<file path="src/rtl/dmem_arbiter.sv">
// Two-port (core/debug) arbiter in front of a single-ported 32-bit data memory.
// Optional DMEM_ARB_ERR_EN: flags and suppresses accesses whose upper address bits are nonzero.
module dmem_arbiter #(
  parameter int unsigned ADDR_W     = 8,
  parameter int unsigned STARVE_LIM = 4
) (
  input  logic              clk,
  input  logic              rst,
  input  logic              c_req,
  input  logic              c_we,
  input  logic [31:0]       c_addr,
  input  logic [31:0]       c_wdata,
  output logic              c_gnt,
  output logic              c_rvalid,
  output logic [31:0]       c_rdata,
  input  logic              d_req,
  input  logic              d_we,
  input  logic [31:0]       d_addr,
  input  logic [31:0]       d_wdata,
  output logic              d_gnt,
  output logic              d_rvalid,
  output logic [31:0]       d_rdata,
  output logic              m_en,
  output logic              m_we,
  output logic [ADDR_W-1:0] m_addr,
  output logic [31:0]       m_wdata,
  input  logic [31:0]       m_rdata,
  output logic              err
);

  logic [7:0]  starve_q, starve_d;
  logic        c_rvalid_q, c_rvalid_d;
  logic        d_rvalid_q, d_rvalid_d;
  logic [31:0] c_rdata_q, c_rdata_d;
  logic [31:0] d_rdata_q, d_rdata_d;
  logic        err_q, err_d;

  logic        starved, c_sel, d_sel, any_sel, g_we, oor;
  logic [31:0] g_addr, g_wdata;

`ifndef DMEM_ARB_ERR_EN
  logic unused_hi;
  assign unused_hi = ^g_addr[31:ADDR_W];
`endif

  always_comb begin
    starved = (starve_q == 8'(STARVE_LIM));
    // Grants are gated by rst so nothing reaches memory during reset.
    c_sel   = rst & c_req & ~starved;
    d_sel   = rst & d_req & (~c_req | starved);
    any_sel = c_sel | d_sel;
    g_we    = c_sel ? c_we    : d_we;
    g_addr  = c_sel ? c_addr  : d_addr;
    g_wdata = c_sel ? c_wdata : d_wdata;

`ifdef DMEM_ARB_ERR_EN
    oor = any_sel && ((g_addr >> ADDR_W) != '0);
`else
    oor = 1'b0;
`endif

    m_en    = any_sel & ~oor;
    m_we    = m_en & g_we;
    m_addr  = any_sel ? g_addr[ADDR_W-1:0] : '0;
    m_wdata = any_sel ? g_wdata : '0;

    starve_d = '0;
    if (d_req && !d_sel) starve_d = starved ? starve_q : starve_q + 8'd1;

    c_rvalid_d = c_sel & ~c_we;
    d_rvalid_d = d_sel & ~d_we;
    c_rdata_d  = c_rdata_q;
    d_rdata_d  = d_rdata_q;
    if (c_rvalid_d) c_rdata_d = oor ? '0 : m_rdata;
    if (d_rvalid_d) d_rdata_d = oor ? '0 : m_rdata;
    err_d = oor;

    c_gnt = c_sel;
    d_gnt = d_sel;
  end

  always_ff @(posedge clk) begin
    if (!rst) begin
      starve_q   <= '0;
      c_rvalid_q <= 1'b0;
      d_rvalid_q <= 1'b0;
      c_rdata_q  <= '0;
      d_rdata_q  <= '0;
      err_q      <= 1'b0;
    end else begin
      starve_q   <= starve_d;
      c_rvalid_q <= c_rvalid_d;
      d_rvalid_q <= d_rvalid_d;
      c_rdata_q  <= c_rdata_d;
      d_rdata_q  <= d_rdata_d;
      err_q      <= err_d;
    end
  end

  assign c_rvalid = c_rvalid_q;
  assign d_rvalid = d_rvalid_q;
  assign c_rdata  = c_rdata_q;
  assign d_rdata  = d_rdata_q;
  assign err      = err_q;

endmodule

</file>
<file path="config.mk">
export PLATFORM = ihp-sg13g2
export DESIGN_NAME = dmem_arbiter
export DESIGN_NICKNAME = d
export VERILOG_FILES = /design/src/rtl/dmem_arbiter.sv
export SDC_FILE = /design/constraint.sdc
export NUM_CORES = 1
export LEC_CHECK = 0
export BUFFER_PORTS_ARGS = -buffer_cell sg13g2_buf_4
export CORE_MARGIN = 24
export CORE_UTILIZATION = 27
export DETAILED_ROUTE_END_ITERATION = 8
export HOLD_SLACK_MARGIN = 0.06
export PLACE_DENSITY = 0.53
export SYNTH_ARGS = -nofsm -noshare
export SYNTH_HDL_FRONTEND = slang
export SYNTH_SLANG_ARGS = --single-unit
export TNS_END_PERCENT = 5
</file>
<file path="constraint.sdc">
create_clock -name clk -period 1.6 [get_ports clk]
set_input_delay 0.32 -clock clk [delete_from_list [all_inputs] [get_ports clk]]
set_output_delay 0.32 -clock clk [all_outputs]
set_load 0.01 [all_outputs]
</file>
==> reports/results.tsv, run 1 <==
stage	metric	value	unit
power_and_ir_drop	max-vdd-ir-drop	7.84	mV
layout	final_cell_area	12200	um2
floorplanning	die_x	211	um
routing	drtAntennaViolNets	0	
synth	synth_cell_types	22	
timing	rsz0062_at_grt	true	
layout	diodes	0	
timing	max_freq	583	MHz
global_route	antenna_found_initial	0	
setup_path	end_kind	output port	
synth	synthFlopType	dfrbpq_1	
placed_design	pre_cts_ws	11.6	ps
run_status	status	finished with violations	
floorplanning	row_count	42	
routing	drc	0	
setup_path	start_kind	flop	
floorplanning	die_area	44400	um2
synth	ys_seq_area_share	50.7	%
timing	finalMaxSlewViolations	0	
global_route	grt.metal3_usage	12.9	%
floorplanning	tap_cells	0	
routing	metal4WireLength	120	um
synth	yosys.area.top_type_share	50.7	%
global_route	grt_pass1_wl	31600	um
timing	timing.final.crit_period	1720	ps
layout	area_growth	69.9	%
routing	via_per_inst	5.05	
timing	hold_viol	0	
clock_network	clk_latency	290	ps
routing	wl_per_cell	29.2	um
routing	drtPass1Iterations	4	
routing	dr.first_iter.drc_count	120	
routing	vias	3803	
synth	synth_cells	401	
routing	wl_metal3	12300	um
timing	relSlewSlack	93.1	%
synth	yosys.area.top_type	dfrbpq_1	
clock_network	cts_buffers	17	
global_route	grt_max_degree	17	
power_and_ir_drop	power_density	441	nW/um2
job	max_cap_viol_count	0	
placed_design	postPlaceCellArea	11100	um2
clock_network	cts_root_buf	buf_8	
global_route	grt_use_metal2	13.1	%
global_route	top_usage_layer	Metal2	
setup_path	critPathArrivalTime	1400	ps
global_route	grt_usage	6.50	%
floorplanning	core_area	25800	um2
routing	wl_metal2	9530	um
global_route	use_metal4	0	%
timing	drv_fanout	1	
setup_path	crit_required	1280	ps
synth	yosys_warnings	1	
synth	syn_area	7150	um2
clock_network	clock_path_buffers	2	
run_status	failed_checks	fanout limit, setup timing	
routing	drt-total-wl	22000	um
clock_network	hold_buffers	0	
setup_path	path_class	flop to output port	
synth	synth.avg_cell_area	17.8	um2
layout	instances_no_fill	753	
synth	ys_top_cells_by_area	dfrbpq_1 51%, mux2_1 16%, and2_1 8.1%, nand4_1 6.9%, o21ai_1 5.2%	
timing	setup_slack	-116	ps
clock_network	clkTransAtPathRegs	30	ps
clock_network	cts_tree	built	
placed_design	hpwl	18800	um
timing	finClkSkew	2.87	ps
floorplanning	fp.dieH	211	um
timing	setup_viol	41	
synth	yosysMostFrequentCell	dfrbpq_1	
setup_path	crit_fanout	6	
min_path	hold_class	input pin to flop	
synth	synthTopCellsByCount	74 x dfrbpq_1, 64 x and2_1, 64 x mux2_1, 46 x inv_1, 45 x nand4_1	
power_and_ir_drop	leakage	0.959	uW
floorplanning	num_io_pins	277	
placed_design	gp_congestion	0.663	
placed_design	placed_cells	724	
layout	drive_gt1_share	36.8	%
clock_network	cts_num_sinks	74	
layout	nets	915	
timing	tightest_slew	173	ps
global_route	grt_pass1_vias	4153	
power_and_ir_drop	power	5350	uW
global_route	gr-total-overflow	0	
timing	timing.final.crit_share	107	%
placed_design	port_buffers	227	
clock_network	cts_max_level	4	
floorplanning	initial_core_util	27.7	%
synth	ys_seq_elements	74	
[layout by cell type, fill, tap and decap left out, types with 5 or more instances in the layout]
cell,netlist,routed
buf_4,4,233
tiehi,1,74
dfrbpq_1,74,71
and2_1,64,64
mux2_1,64,64
inv_1,46,52
nand4_1,45,45
o21ai_1,41,41
buf_1,24,39
buf_16,0,17
buf_8,3,11
buf_2,6,10
nor2_1,9,9
xor2_1,5,5
[report_power, final]
part / switching [uW] / internal, uW / total [uW]
clock network: 620 / 1500 / 2120
logic: 240 / 368 / 607
registers: 24.9 / 2600 / 2620
total: 884 / 4470 / 5350
[metrics by stage]
step           utilization, %  setup TNS (ps)  hold slack [ps]
2_1_floorplan               -               0              294
3_3_place_gp             42.9               0              325
3_5_place_dp             42.9               0              335
4_1_cts                  46.7           -5490              202
5_1_grt                  47.0           -9220              199
6_report                 47.0           -3400              224
[path summary, 6_finish.rpt]
path	startpoint	end	slack (ps)	cells past startpoint
worst max-delay path	starve_q[5]	m_wdata[31]	-120	7
worst min-delay path	m_rdata[15]	c_rdata[15]	220	2
worst max register to register	starve_q[5]	c_rdata[25]	160	9
worst min register to register	starve_q[7]	starve_q[7]	340	2
[layout make-up]
class	count	area [um2]
inverter	46	250
clock buffer	17	749
clock inverter	6	32.7
fill	1547	13700
timing repair buffer	293	4040
multi-input combinational	242	2910
sequential	74	3630
tie	75	544
[what timing repair did]
| item | in CTS | in global routing |
|---|---|---|
| gates resized for setup | 29 | 15 |
| hold endpoints to repair | 0 | 0 |
| pin swaps | 9 | 5 |
| setup buffers | 5 | 1 |
| setup endpoints to repair | 43 | 101 |
[sequential cells by signal, summed over array words and instances, names as in the netlist]
register,cells
c_rdata,32
d_rdata,32
starve_q,8
c_rvalid,1
d_rvalid,1
[logic make-up (layout without fill, tap and decap cells)]
group	count (synthesis)	after routing	synth area share, %
buf+inv	83	362	8.50
simple gates	128	128	17.4
other cells	2	75	0.203
flops	74	74	50.7
mux	64	64	16.2
xor+xnor	7	7	1.42
compound gates	43	43	5.56
[critical path, cell delays in order (launching register included)]
cell and delay, ps:
dfrbpq_2 180, nor4_2 140, nand4_1 160, a21o_2 200, buf_8 100, buf_4 90
o21ai_1 110, buf_4 130
[layer usage]
layer | vias to the layer above | part of all wire [%]
Metal1 | 2038 | -
Metal2 | 1736 | 43
Metal3 | 29 | 56
Metal4 | 0 | 0.55
Metal5 | - | 0
No activity file was read; power rests on OpenSTA's default activity.
==> inputs of run 2 (changes only) <==
--- a/config.mk
+++ b/config.mk
@@ -6,11 +6,13 @@
 export NUM_CORES = 1
 export LEC_CHECK = 0
 export BUFFER_PORTS_ARGS = -buffer_cell sg13g2_buf_4
+export CAP_MARGIN = 5
 export CORE_MARGIN = 24
 export CORE_UTILIZATION = 27
 export DETAILED_ROUTE_END_ITERATION = 8
 export HOLD_SLACK_MARGIN = 0.06
 export PLACE_DENSITY = 0.53
+export SKIP_CTS_REPAIR_TIMING = 1
 export SYNTH_ARGS = -nofsm -noshare
 export SYNTH_HDL_FRONTEND = slang
 export SYNTH_SLANG_ARGS = --single-unit
==> constraint.sdc (replaced) <==
create_clock -name clk -period 2.2 [get_ports clk]
set_input_delay 0.44 -clock clk [delete_from_list [all_inputs] [get_ports clk]]
set_output_delay 0.44 -clock clk [all_outputs]
set_load 0.01 [all_outputs]
==> run 2 against run 1 <==
The run ends with fanout limit unresolved. Register-to-register slack gained 390 ps. Clock skew is 2.1 ps higher. Utilization is 1.4 points lower. Flip-flop and latch count unchanged. First-iteration DRC count grew 13%. Critical path type unchanged. Critical endpoint is now m_wdata[0]. Highest routed layer unchanged.
==> reports/results.tsv, run 2 (same netlist as run 1, synthesis figures left out) <==
stage	metric	value	unit	change
layout	regArea	3630	um2	about the same
timing	setup_viol	0		was 41
min_path	min_from	starve_q[0]		was m_rdata[15]
power_and_ir_drop	power_density	329	nW/um2	was 441 nW/um2
power_and_ir_drop	power_frac_comb	10.9	%	was 11.3%
setup_path	r2r_end	c_rdata[14]		was c_rdata[25]
floorplanning	initial_core_util	27.7	%	unchanged
clock_network	clk_latency	290	ps	about the same
power_and_ir_drop	p_switching	646	uW	was 884 uW
timing	fin_setup_tns	0	ps	was -3400 ps
setup_path	end_kind	output port		unchanged
setup_path	cpPeakStageDelay	210	ps	was 200 ps
clock_network	cts_root_buf	buf_8		unchanged
clock_network	clock_path_buffers	2		unchanged
setup_path	crit_required	1760	ps	was 1280 ps
timing	finalMaxSlewViolations	0		unchanged
timing	finClkSkew	4.95	ps	was 2.87 ps
routing	via_per_inst	4.97		was 5.05
layout	fillers	1538		was 1547
routing	wl_per_cell	29.4	um	was 29.2 um
layout	area_growth	64.8	%	was 69.9%
floorplanning	core_area	25800	um2	unchanged
placed_design	postPlaceCellArea	11000	um2	was 11100 um2
placed_design	placed_cells	714		was 724
global_route	grt_usage	6.48	%	was 6.50%
min_path	holdPathEnd	starve_q[0]		was c_rdata[15]
power_and_ir_drop	max-vdd-ir-drop	4.53	mV	was 7.84 mV
min_path	hold_class	flop to flop		was input pin to flop
floorplanning	die_area	44400	um2	unchanged
setup_path	path_class	flop to output port		unchanged
placed_design	port_buffers	227		unchanged
timing	timing.final.crit_period	2070	ps	
layout	drive_gt1_share	33.7	%	was 36.8%
timing	relSlewSlack	83.7	%	was 93.1%
clock_network	cts_max_level	4		unchanged
timing	drv_fanout	1		unchanged
timing	timing.final.crit_share	94.3	%	
layout	multi_input_area	2900	um2	was 2910 um2
layout	nets	901		was 915
power_and_ir_drop	leakage	0.980	uW	was 0.959 uW
power_and_ir_drop	swShare	16.6	%	was 16.5%
global_route	grt_pass1_vias	3991		was 4153
routing	vias	3673		was 3803
layout	layout_commonest_cell	buf_4		unchanged
timing	rsz0062_at_grt	false		was true
placed_design	pre_cts_ws	371	ps	was 11.6 ps
routing	drc	0		unchanged
setup_path	cp_num_buf_inv	4		was 3
job	max_cap_viol_count	0		unchanged
placed_design	gp_congestion	0.653		was 0.663
run_status	failed_checks	fanout limit		was fanout limit, setup timing
setup_path	path_cells	nor4_2 -> nand4_1 -> buf_2 -> a21o_1 -> buf_2 -> buf_1 -> o21ai_1 -> buf_4		was nor4_2 -> nand4_1 -> a21o_2 -> buf_8 -> buf_4 -> o21ai_1 -> buf_4
clock_network	cts_num_sinks	74		unchanged
timing	hold_viol	0		unchanged
timing	setup_slack	126	ps	was -116 ps
run_status	status	finished with violations		unchanged
floorplanning	fp.dieH	211	um	unchanged
clock_network	clkTransAtPathRegs	30	ps	about the same
setup_path	crit_fanout	8		was 6
setup_path	critPathArrivalTime	1630	ps	was 1400 ps
min_path	whs_path_depth	1		was 2
setup_path	path_common_cell	buf_2		was buf_4
power_and_ir_drop	p_seq_share	49.1	%	was 49.0%
routing	dr.first_iter.drc_count	135		was 120
layout	diodes	0		unchanged
setup_path	r2r-start	starve_q[4]		was starve_q[5]
timing	max_freq	482	MHz	
setup_path	critPathTopFamily	buffers and inverters		unchanged
global_route	grt_max_degree	17		unchanged
timing	tightest_slew	410	ps	was 173 ps
layout	final_cell_area	11800	um2	was 12200 um2
setup_path	cp_slowest_cell	dfrbpq_1		was a21o_2
global_route	gr-total-overflow	0		unchanged
setup_path	r2r_cells	8		was 9
floorplanning	die_x	211	um	unchanged
clock_network	cts_tree	built		unchanged
floorplanning	tap_cells	0		unchanged
setup_path	start_kind	flop		unchanged
power_and_ir_drop	clkPwrFrac	40.0	%	was 39.7%
power_and_ir_drop	internal-power	3240	uW	was 4470 uW
clock_network	cts_buffers	17		unchanged
routing	drt-total-wl	21700	um	was 22000 um
floorplanning	row_count	42		unchanged
placed_design	hpwl	18600	um	was 18800 um
floorplanning	num_io_pins	277		unchanged
global_route	antenna_found_initial	0		unchanged
routing	drtPass1Iterations	4		unchanged
layout	final_cell_mix	227 x buf_4, 74 x dfrbpq_1, 74 x tiehi		was 233 x buf_4, 74 x tiehi, 71 x dfrbpq_1
routing	drtAntennaViolNets	0		unchanged
global_route	grt_pass1_wl	31500	um	was 31600 um
layout	instances_no_fill	739		was 753
setup_path	r2r_slack	550	ps	was 160 ps
[run 2: cell count changes in the layout (fill, tap and decap cells not counted), sizes merged]
cell  before  now
buf      310  296
[run 2: how the worst max path moves through the flow]
stage                 from     endpoint  slack [ps]  cells after the start
3_3_place_gp           rst    m_addr[2]         370                      7
6_report       starve_q[4]   m_wdata[0]         130                      8
5_1_grt        starve_q[0]  m_wdata[19]          30                      9
3_5_place_dp           rst   m_wdata[0]         370                      7
2_1_floorplan          rst    m_addr[0]         650                      6
4_1_cts        starve_q[4]   m_wdata[0]          60                      7
[run 2: area by class of cell]
type | instances | share of cell area [%]
multi-input cells | 242 | 24.6
tie cells | 75 | 4.62
flip-flops and latches | 74 | 30.8
repair buffers | 279 | 31.2
clock inverters | 6 | 0.277
clock buffers | 17 | 6.36
inverters | 46 | 2.12
[run 2: power groups by stage]
stage	Combinational, uW	Sequential [uW]	Clock (uW)
after floorplan	142	1930	0
final	423	1910	1550
after global routing	458	1910	1650
after CTS	427	1910	1600
after detailed placement	425	1920	0
after global placement	423	1920	0
[run 2: metal layers]
| metal | wire [um] | up-vias | global-route usage, % | part of all wire [%] |
|---|---|---|---|---|
| Metal5 | 0 | - | 0 | 0 |
| Metal4 | 24 | 0 | 0 | 0.11 |
| Metal3 | 12300 | 14 | 12.9 | 56 |
| Metal2 | 9410 | 1654 | 12.9 | 43 |
| Metal1 | - | 2005 | - | - |
[run 2: stage by stage]
stage	utilization (%)	power (uW)	hold slack (ps)
after global placement	42.5	2340	317
after detailed placement	42.5	2350	324
final	45.6	3880	328
after floorplan	-	2070	294
after global routing	45.6	4020	317
after CTS	45.6	3930	324
==> inputs of run 3 (changes only) <==
--- a/config.mk
+++ b/config.mk
@@ -8,10 +8,11 @@
 export BUFFER_PORTS_ARGS = -buffer_cell sg13g2_buf_4
 export CAP_MARGIN = 5
 export CORE_MARGIN = 24
-export CORE_UTILIZATION = 27
+export CORE_UTILIZATION = 40
+export CTS_BUF_LIST = sg13g2_buf_8
 export DETAILED_ROUTE_END_ITERATION = 8
 export HOLD_SLACK_MARGIN = 0.06
-export PLACE_DENSITY = 0.53
+export PLACE_DENSITY = 0.74
 export SKIP_CTS_REPAIR_TIMING = 1
 export SYNTH_ARGS = -nofsm -noshare
 export SYNTH_HDL_FRONTEND = slang
==> run 3 against run 2 <==
The flow still finishes with violations (fanout limit). Design area shrank 2.9%. Critical path depth grew 1. Sequential share of layout area grew 0.92 points. Cell count is the same. Critical path type unchanged.
==> reports/results.tsv, run 3 (same netlist as run 1, synthesis figures left out) <==
stage	metric	value	unit	change
run_status	status	finished with violations		unchanged
run_status	failed_checks	fanout limit		unchanged
placed_design	pre_cts_ws	320	ps	was 371 ps
floorplanning	row_count	34		was 42
timing	finClkSkew	4.04	ps	was 4.95 ps
setup_path	r2r_cells	9		was 8
global_route	use_metal4	0	%	unchanged
routing	drtAntennaViolNets	0		unchanged
clock_network	clk_latency	220	ps	was 290 ps
timing	max_freq	497	MHz	was 482 MHz
layout	fillers	862		was 1538
clock_network	clkTransAtPathRegs	30	ps	about the same
job	max_cap_viol_count	0		unchanged
placed_design	postPlaceCellArea	11000	um2	about the same
floorplanning	fp.dieH	182	um	was 211 um
routing	dr.first_iter.drc_count	129		was 135
placed_design	hpwl	18600	um	about the same
setup_path	critPathArrivalTime	1570	ps	was 1630 ps
layout	diodes	0		unchanged
power_and_ir_drop	power_frac_comb	13.1	%	was 10.9%
setup_path	cp_slowest_cell	dfrbpq_1		unchanged
layout	layout_commonest_cell	buf_4		unchanged
layout	final_cell_mix	228 x buf_4, 74 x dfrbpq_1, 74 x tiehi		was 227 x buf_4, 74 x dfrbpq_1, 74 x tiehi
min_path	whs_path_depth	1		unchanged
timing	timing.final.crit_period	2010	ps	was 2070 ps
min_path	hold_class	flop to flop		unchanged
floorplanning	initial_core_util	41.7	%	was 27.7%
setup_path	crit_fanout	8		unchanged
routing	via_per_inst	5.01		was 4.97
floorplanning	core_area	17100	um2	was 25800 um2
timing	setup_slack	190	ps	was 126 ps
placed_design	port_buffers	227		unchanged
routing	vias	3701		was 3673
layout	area_growth	60.0	%	was 64.8%
timing	rsz0062_at_grt	false		unchanged
routing	drc	0		unchanged
setup_path	path_class	flop to output port		unchanged
placed_design	gp_congestion	0.661		was 0.653
global_route	grt.metal3_usage	16.6	%	was 12.9%
clock_network	cts_buffers	17		unchanged
power_and_ir_drop	p_seq_share	58.5	%	was 49.1%
global_route	grt_usage	8.61	%	was 6.48%
floorplanning	tap_cells	0		unchanged
power_and_ir_drop	power_density	285	nW/um2	was 329 nW/um2
setup_path	cpPeakStageDelay	230	ps	was 210 ps
power_and_ir_drop	p_switching	547	uW	was 646 uW
routing	drt-total-wl	21100	um	was 21700 um
power_and_ir_drop	max-vdd-ir-drop	4.25	mV	was 4.53 mV
setup_path	end_kind	output port		unchanged
power_and_ir_drop	clkPwrFrac	28.4	%	was 40.0%
floorplanning	die_x	182	um	was 211 um
global_route	grt_use_metal2	17.9	%	was 12.9%
layout	fin_util	66.7	%	was 45.6%
power_and_ir_drop	internal-power	2710	uW	was 3240 uW
floorplanning	num_io_pins	277		unchanged
global_route	gr-total-overflow	0		unchanged
setup_path	crit_required	1760	ps	about the same
global_route	top_usage_layer	Metal2		was Metal3
layout	drive_gt1_share	33.8	%	was 33.7%
global_route	antenna_found_initial	0		unchanged
timing	drv_fanout	1		unchanged
clock_network	clock_path_buffers	2		unchanged
clock_network	cts_root_buf	buf_8		unchanged
global_route	grt_pass1_vias	4067		was 3991
clock_network	cts_tree	built		unchanged
routing	wl_per_cell	28.6	um	was 29.4 um
timing	fin_setup_tns	0	ps	unchanged
timing	timing.final.crit_share	91.4	%	was 94.3%
setup_path	start_kind	flop		unchanged
floorplanning	die_area	33000	um2	was 44400 um2
routing	drtPass1Iterations	4		unchanged
timing	relSlewSlack	90.3	%	was 83.7%
layout	final_cell_area	11400	um2	was 11800 um2
power_and_ir_drop	swShare	16.8	%	was 16.6%
global_route	grt_pass1_wl	31100	um	was 31500 um
power_and_ir_drop	leakage	0.452	uW	was 0.980 uW
timing	finalMaxSlewViolations	0		unchanged
clock_network	cts_num_sinks	74		unchanged
timing	hold_viol	0		unchanged
power_and_ir_drop	power	3260	uW	was 3880 uW
timing	setup_viol	0		unchanged
global_route	grt_max_degree	17		unchanged
clock_network	cts_max_level	4		unchanged
setup_path	path_cells	nor4_2 -> nand4_1 -> buf_1 -> buf_1 -> buf_2 -> buf_2 -> nand4_1 -> o21ai_1 -> buf_4		was nor4_2 -> nand4_1 -> buf_2 -> a21o_1 -> buf_2 -> buf_1 -> o21ai_1 -> buf_4
layout	nets	901		unchanged
timing	tightest_slew	244	ps	was 410 ps
==> run 3: cell types whose count changed in the layout (fill, tap and decap cells not counted) <==
cell / before / now
buf_1: 48 / 47
buf_16: 16 / 0
buf_4: 227 / 228
buf_8: 1 / 17
==> run 3: power by group through the flow <==
| stage | combinational (uW) | clock [uW] | sequential [uW] |
|---|---|---|---|
| finish | 426 | 927 | 1910 |
| global route | 460 | 1000 | 1910 |
| CTS | 427 | 951 | 1910 |
| detailed placement | 425 | 0 | 1920 |
| global placement | 417 | 0 | 1920 |
| floorplan | 142 | 0 | 1930 |
==> run 3: area by class of cell <==
class / count / area (um2) / area share [%]
sequential: 74 / 3630 / 31.7
tie: 75 / 544 / 4.76
inverter: 46 / 250 / 2.19
timing repair buffer: 279 / 3690 / 32.2
multi-input combinational: 242 / 2900 / 25.4
clock inverter: 6 / 32.7 / 0.285
clock buffer: 17 / 401 / 3.50
==> run 3: critical path, delay by kind of cell (launching register included) <==
family	cells	cell delay, ps
buf+inv	5	750
flops	1	230
compound gates	1	80
simple gates	3	290
==> run 3: final timing paths <==
kind,from,to,slack [ps]
min reg2reg,starve_q[0],starve_q[0],330
max,starve_q[4],m_wdata[31],190
min,starve_q[0],starve_q[0],330
max reg2reg,starve_q[4],c_rdata[6],500
==> run 3: through the flow <==
stage | hold WS, ps | instances
detailed placement | 321 | 716
floorplan | 294 | 474
global placement | 315 | 716
finish | 326 | 739
global route | 346 | 739
CTS | 331 | 739
==> run 3: layer usage <==
layer	routed length, um	part of all wire, %
Metal2	9490	45
Metal3	11500	55
Metal4	95	0.45
Metal5	0	0
